File: config.mk
export PLATFORM = ihp-sg13g2
export DESIGN_NAME = alpha_block
export DESIGN_NICKNAME = d
export VERILOG_FILES = /design/src/rtl/alpha_block.sv
export SDC_FILE = /design/constraint.sdc
export NUM_CORES = 2
export LEC_CHECK = 0
export ABC_AREA = 1
export BUFFER_PORTS_ARGS = -buffer_cell sg13g2_buf_2
export CAP_MARGIN = 20
export CORE_MARGIN = 20
export CORE_UTILIZATION = 45
export CTS_CLUSTER_DIAMETER = 30
export CTS_CLUSTER_SIZE = 8
export DETAILED_ROUTE_END_ITERATION = 10
export PLACE_DENSITY = 0.64
export RECOVER_POWER = 25
export REMOVE_ABC_BUFFERS = 1
export SLEW_MARGIN = 5
export SYNTH_ARGS = -nofsm -noshare
export SYNTH_HDL_FRONTEND = slang
export SYNTH_SLANG_ARGS = --single-unit
File: constraint.sdc
create_clock -name clk -period 8.35 [get_ports clk]
set_input_delay 2.0875 -clock clk [delete_from_list [all_inputs] [get_ports clk]]
set_output_delay 2.0875 -clock clk [all_outputs]
set_load 0.02 [all_outputs]
File: src/rtl/alpha_block.sv
// alpha_block: word-serial CIOS alpha step, T_out = T_in + ai*b over S+2 words.
// Ports:
//   clk    - sole clock, all state changes on its rising edge
//   rst_n  - asynchronous active-low reset
//   flush  - synchronous abort-and-clear, overrides everything else
//   start  - request one pass, accepted only in IDLE or DONE
//   ai     - multiplier word, sampled on accepted start
//   b      - S multiplicand words (word 0 in the low bits), sampled on accepted start
//   T_in   - S+2 accumulator words (word 0 in the low bits), sampled on accepted start
//   busy   - high in MAC and FINAL
//   done   - level, high while T_out holds a completed result
//   T_out  - registered S+2 word accumulator
module alpha_block #(
    parameter int WIDTH = 32,
    parameter int S     = 8
) (
    input  logic                     clk,
    input  logic                     rst_n,
    input  logic                     flush,
    input  logic                     start,
    input  logic [WIDTH-1:0]         ai,
    input  logic [S*WIDTH-1:0]       b,
    input  logic [(S+2)*WIDTH-1:0]   T_in,
    output logic                     busy,
    output logic                     done,
    output logic [(S+2)*WIDTH-1:0]   T_out
);
    localparam int JW = $clog2(S);
    typedef enum logic [1:0] {IDLE, MAC, FINAL, DONE} state_t;
    state_t             state_q;
    logic [WIDTH-1:0]   ai_q;
    logic [WIDTH-1:0]   c_q;
    logic [S*WIDTH-1:0] b_q;
    logic [WIDTH-1:0]   t_q [S+2];
    logic [JW-1:0]      j_q;
    logic               busy_q;
    logic               done_q;
    logic [WIDTH-1:0]   t_sel_d;
    logic [2*WIDTH-1:0] mac_d;
    logic [WIDTH:0]     fin_d;
    // Current accumulator word T[j]
    always_comb begin
        t_sel_d = '0;
        for (int i = 0; i < S; i++)
            if (JW'(i) == j_q) t_sel_d = t_q[i];
    end
    // b is consumed by shifting, so the active multiplicand word is always the low word.
    // The 2*WIDTH sum T + a*b + C is at most 2^(2*WIDTH)-1, so it cannot overflow.
    assign mac_d = (2*WIDTH)'(t_sel_d) + (2*WIDTH)'(ai_q) * (2*WIDTH)'(b_q[WIDTH-1:0]) + (2*WIDTH)'(c_q);
    assign fin_d = (WIDTH+1)'(t_q[S]) + (WIDTH+1)'(c_q);
    always_ff @(posedge clk or negedge rst_n) begin
        if (!rst_n) begin
            state_q <= IDLE;
            ai_q    <= '0;
            b_q     <= '0;
            c_q     <= '0;
            j_q     <= '0;
            busy_q  <= 1'b0;
            done_q  <= 1'b0;
            for (int i = 0; i < S+2; i++) t_q[i] <= '0;
        end else if (flush) begin
            state_q <= IDLE;
            c_q     <= '0;
            j_q     <= '0;
            busy_q  <= 1'b0;
            done_q  <= 1'b0;
            for (int i = 0; i < S+2; i++) t_q[i] <= '0;
        end else begin
            case (state_q)
                IDLE, DONE: begin
                    if (start) begin
                        ai_q    <= ai;
                        b_q     <= b;
                        c_q     <= '0;
                        j_q     <= '0;
                        busy_q  <= 1'b1;
                        done_q  <= 1'b0;
                        state_q <= MAC;
                        for (int i = 0; i < S+2; i++) t_q[i] <= T_in[i*WIDTH +: WIDTH];
                    end
                end
                MAC: begin
                    for (int i = 0; i < S; i++)
                        if (JW'(i) == j_q) t_q[i] <= mac_d[WIDTH-1:0];
                    c_q <= mac_d[2*WIDTH-1:WIDTH];
                    b_q <= b_q >> WIDTH;
                    j_q <= j_q + 1'b1;
                    if (j_q == JW'(S-1)) state_q <= FINAL;
                end
                FINAL: begin
                    t_q[S]   <= fin_d[WIDTH-1:0];
                    t_q[S+1] <= t_q[S+1] + WIDTH'(fin_d[WIDTH]);
                    c_q      <= '0;
                    busy_q   <= 1'b0;
                    done_q   <= 1'b1;
                    state_q  <= DONE;
                end
                default: state_q <= IDLE;
            endcase
        end
    end
    for (genvar g = 0; g < S+2; g++) begin : g_out
        assign T_out[g*WIDTH +: WIDTH] = t_q[g];
    end
    assign busy = busy_q;
    assign done = done_q;
endmodule

==> results.md <==
* Fin cells at 12400
* Crit end category: register
* Metal3 Routed Length at 179 mm
* Drt pass-1 iters at 5
* Wire per inst at 31.3 um
* RSZ-0062 raised after global routing: no
* Setup Skew at ~0.066 ns
* Via density at just over 6
* Crit path max fanout at 5
* Initial drt markers at about 4800
* Top Family by Delay on Critical Path: simple AND/OR/NAND/NOR gates
* Vias in the first global route at ~73000
* Max-slew violation count at 0
* FMAX at 163 MHz
* # hold bufs at CTS at 0
* Cells on worst reg2reg path at 50
* Max incr delay on CP at 0.45 ns
* Total CTS buffers at 249
* Register bit total from synthesis at ~650
* Post-Place Worst Slack at 2.32 ns
* HP Class: reg2reg
* Mapped Avg Cell Area at 11.8 um^2
* H-tree levels at 5
* Crit path launch: T_out[257]
* Clock Sinks at 647
* Die height at 577 um
* Reg2Reg Launch Point: T_out[257]
* CTS root buf: buf_16
* Syn Inst Count at 11000
* Initial antenna violation count at 7
* R2R Setup Slk at 2.22 ns
* Placed insts at 12000
* Slew Limit Headroom at 69.3%
* Clock Latency Late Sink at 0.46 ns
* Detailed Route WL at just under 400 mm
* Final Hold Viols at 0
* Most common cell after layout, fill and taps aside: nand2_1
* Number of routed nets with antenna violations at 0
* Clock Path Buffers at 4
* Post-CTS sizing at 0
* Netlist cell types at 38
* Post-route DRC at 0
* Fin crit share at 73.4%
* Final setup fails at 0
* Final Util at 52.5%
* Final Critical Period at 6.13 ns
* Port Buffers at 933
* Core ar. at ~290000 um^2
* DRT Metal2 WL at about 180 mm
* Layout cell share with drive strength beyond 1 at 12.9%
* Slowest library cell on the worst path: nand4_1
* First-pass GRT wire length at 556 mm
* Routed wl Metal4 at approximately 27 mm
* Arrival time worst endpoint at 6.44 ns
* Register area share after synthesis at between 20% and 30%
* Top cell type's share of synthesized area at between 20% and 30%
* Data required time of the critical path at ~8.7 ns
* Full die area at 333000 um^2
* Most frequent cells in the layout: nand2_1, inv_1, a21oi_1
* Final Net Count at 12800
* Die width at 577 um
* Failing checks: max-fanout violations
* Max-fanout violation count at 1
* Rows at about 140
* Top cell type by total area after synthesis: dfrbpq_1
* CTS tree: built
* Routability cong. at 0.653
* Io pins at around 930
* Status: complete, but fails checks
* Clock transition at path regs at about 0.02 ns
* Crit Path Category: reg2reg
* Synth Warn # at 1
* Number of cells on the critical path at 50
* Via count at ~76000
* Buf/Inv on CP at 1
* Slew @ Worst Pin at 0.770 ns
* Reg2reg end: T_out[319]
* Area delta synth->final at 15.7%
* Worst Slack Setup Final at ~2.2 ns
* Starting density of the core at a little under half
* Post-Syn Area at between 100000 and 150000 um^2
* Gr ovfl total at 0
* Worst setup endpoint: T_out[319]
* MaxCap Viol Count at 0
* HPWL Detailed at 332 mm
* Critical Path Source Type: register
* Top post-synthesis cells by area: dfrbpq_1, xor2_1, nand2_1, xnor2_1, a21oi_1
* Setup bufs post-CTS at 0
* Pin count of the biggest net entering global routing at 17
* Worst path most repeated cell: nand2_2
* Tap Count at 0
* GRT Total Usage at 14.3%
[state kept, by name (all words and copies together), names as in the netlist]
| name | cells |
|---|---|
| T_out | 320 |
| state_q | 2 |
| done | 1 |
| ai_q | 32 |
| b_q | 256 |
| c_q | 32 |
| busy | 1 |
| j_q | 3 |
[Yosys cell counts]
cell type / n
and2_1: 246
a22oi_1: 449
nor2_1: 926
buf_1: 519
mux2_1: 31
xnor2_1: 809
and2_2: 1
inv_4: 3
nand2b_1: 488
and3_1: 6
nor2_2: 15
dfrbpq_1: 647
nor2b_2: 9
or2_1: 16
nand4_1: 32
xor2_1: 1082
inv_2: 29
a21oi_1: 1123
nor3_2: 6
nor2b_1: 209
nand2_1: 1755
nand3_1: 242
nand2b_2: 11
inv_1: 1108
buf_8: 34
buf_4: 42
a21o_1: 186
nand3b_1: 9
or2_2: 4
a221oi_1: 11
o21ai_1: 590
nand2_2: 213
nor3_1: 9
buf_16: 19
buf_2: 80
nor4_1: 12
a21oi_2: 16
a21o_2: 1
[layer usage]
layer	GRT usage [%]	share of wire [%]	vias to the layer above
Metal5	0.0311	0.23	-
Metal4	1.14	7.1	83
Metal3	24.4	46	2956
Metal2	32.6	47	35100
Metal1	-	-	37900
[stage by stage]
stage / cell area [um^2] / hold WS [ns] / TNS (ns)
after floorplan: 123000 / 0.279 / -6742.51
after global placement: 137000 / 0.289 / 0
after detailed placement: 137000 / 0.291 / 0
after CTS: 150000 / 0.294 / 0
after global routing: 150000 / 0.270 / 0
final: 150000 / 0.296 / 0
[worst reg2reg max path, delay by kind of cell, from the launching register on]
kind / cells / stage delay (ns)
AND/OR/NAND/NOR: 40 / 4.99
buffers and inverters: 1 / 0.04
flip-flops: 1 / 0.22
XOR/XNOR: 1 / 0.16
AO/OA/AOI/OAI: 8 / 0.63
[logic make-up (layout without fill, tap and decap cells)]
kind of cell | count (synthesis) | count (layout) | synth area share [%]
xor+xnor | 1891 | 1891 | 21.1
simple gates | 4209 | 4209 | 26.2
buf+inv | 1834 | 3222 | 10.0
other cells | 0 | 2 | 0
mux | 31 | 31 | 0.433
compound gates | 2376 | 2376 | 17.8
flops | 647 | 647 | 24.4
[area by class of cell]
type                       count  area [um^2]
inverter                    1140         6270
clock buffer                 294        12600
fill                       17000       136000
multi-input combinational   8507        85200
clock inverter               113          762
antenna                        2         10.9
sequential                   647        31700
timing repair buffer        1675        13800
[how the worst min path moves through the flow]
stage / depth (start not counted) / to / from / slack [ns]
detailed placement: 2 / b_q[88] / b_q[88] / 0.29
finish: 2 / b_q[90] / b_q[90] / 0.30
CTS: 3 / b_q[110] / b_q[142] / 0.29
floorplan: 2 / b_q[100] / b_q[100] / 0.28
global placement: 2 / b_q[196] / b_q[196] / 0.29
global route: 3 / b_q[110] / b_q[142] / 0.27
Power is not shown: default switching activity piles up to over one toggle a cycle in this logic, so the estimate is an artifact.
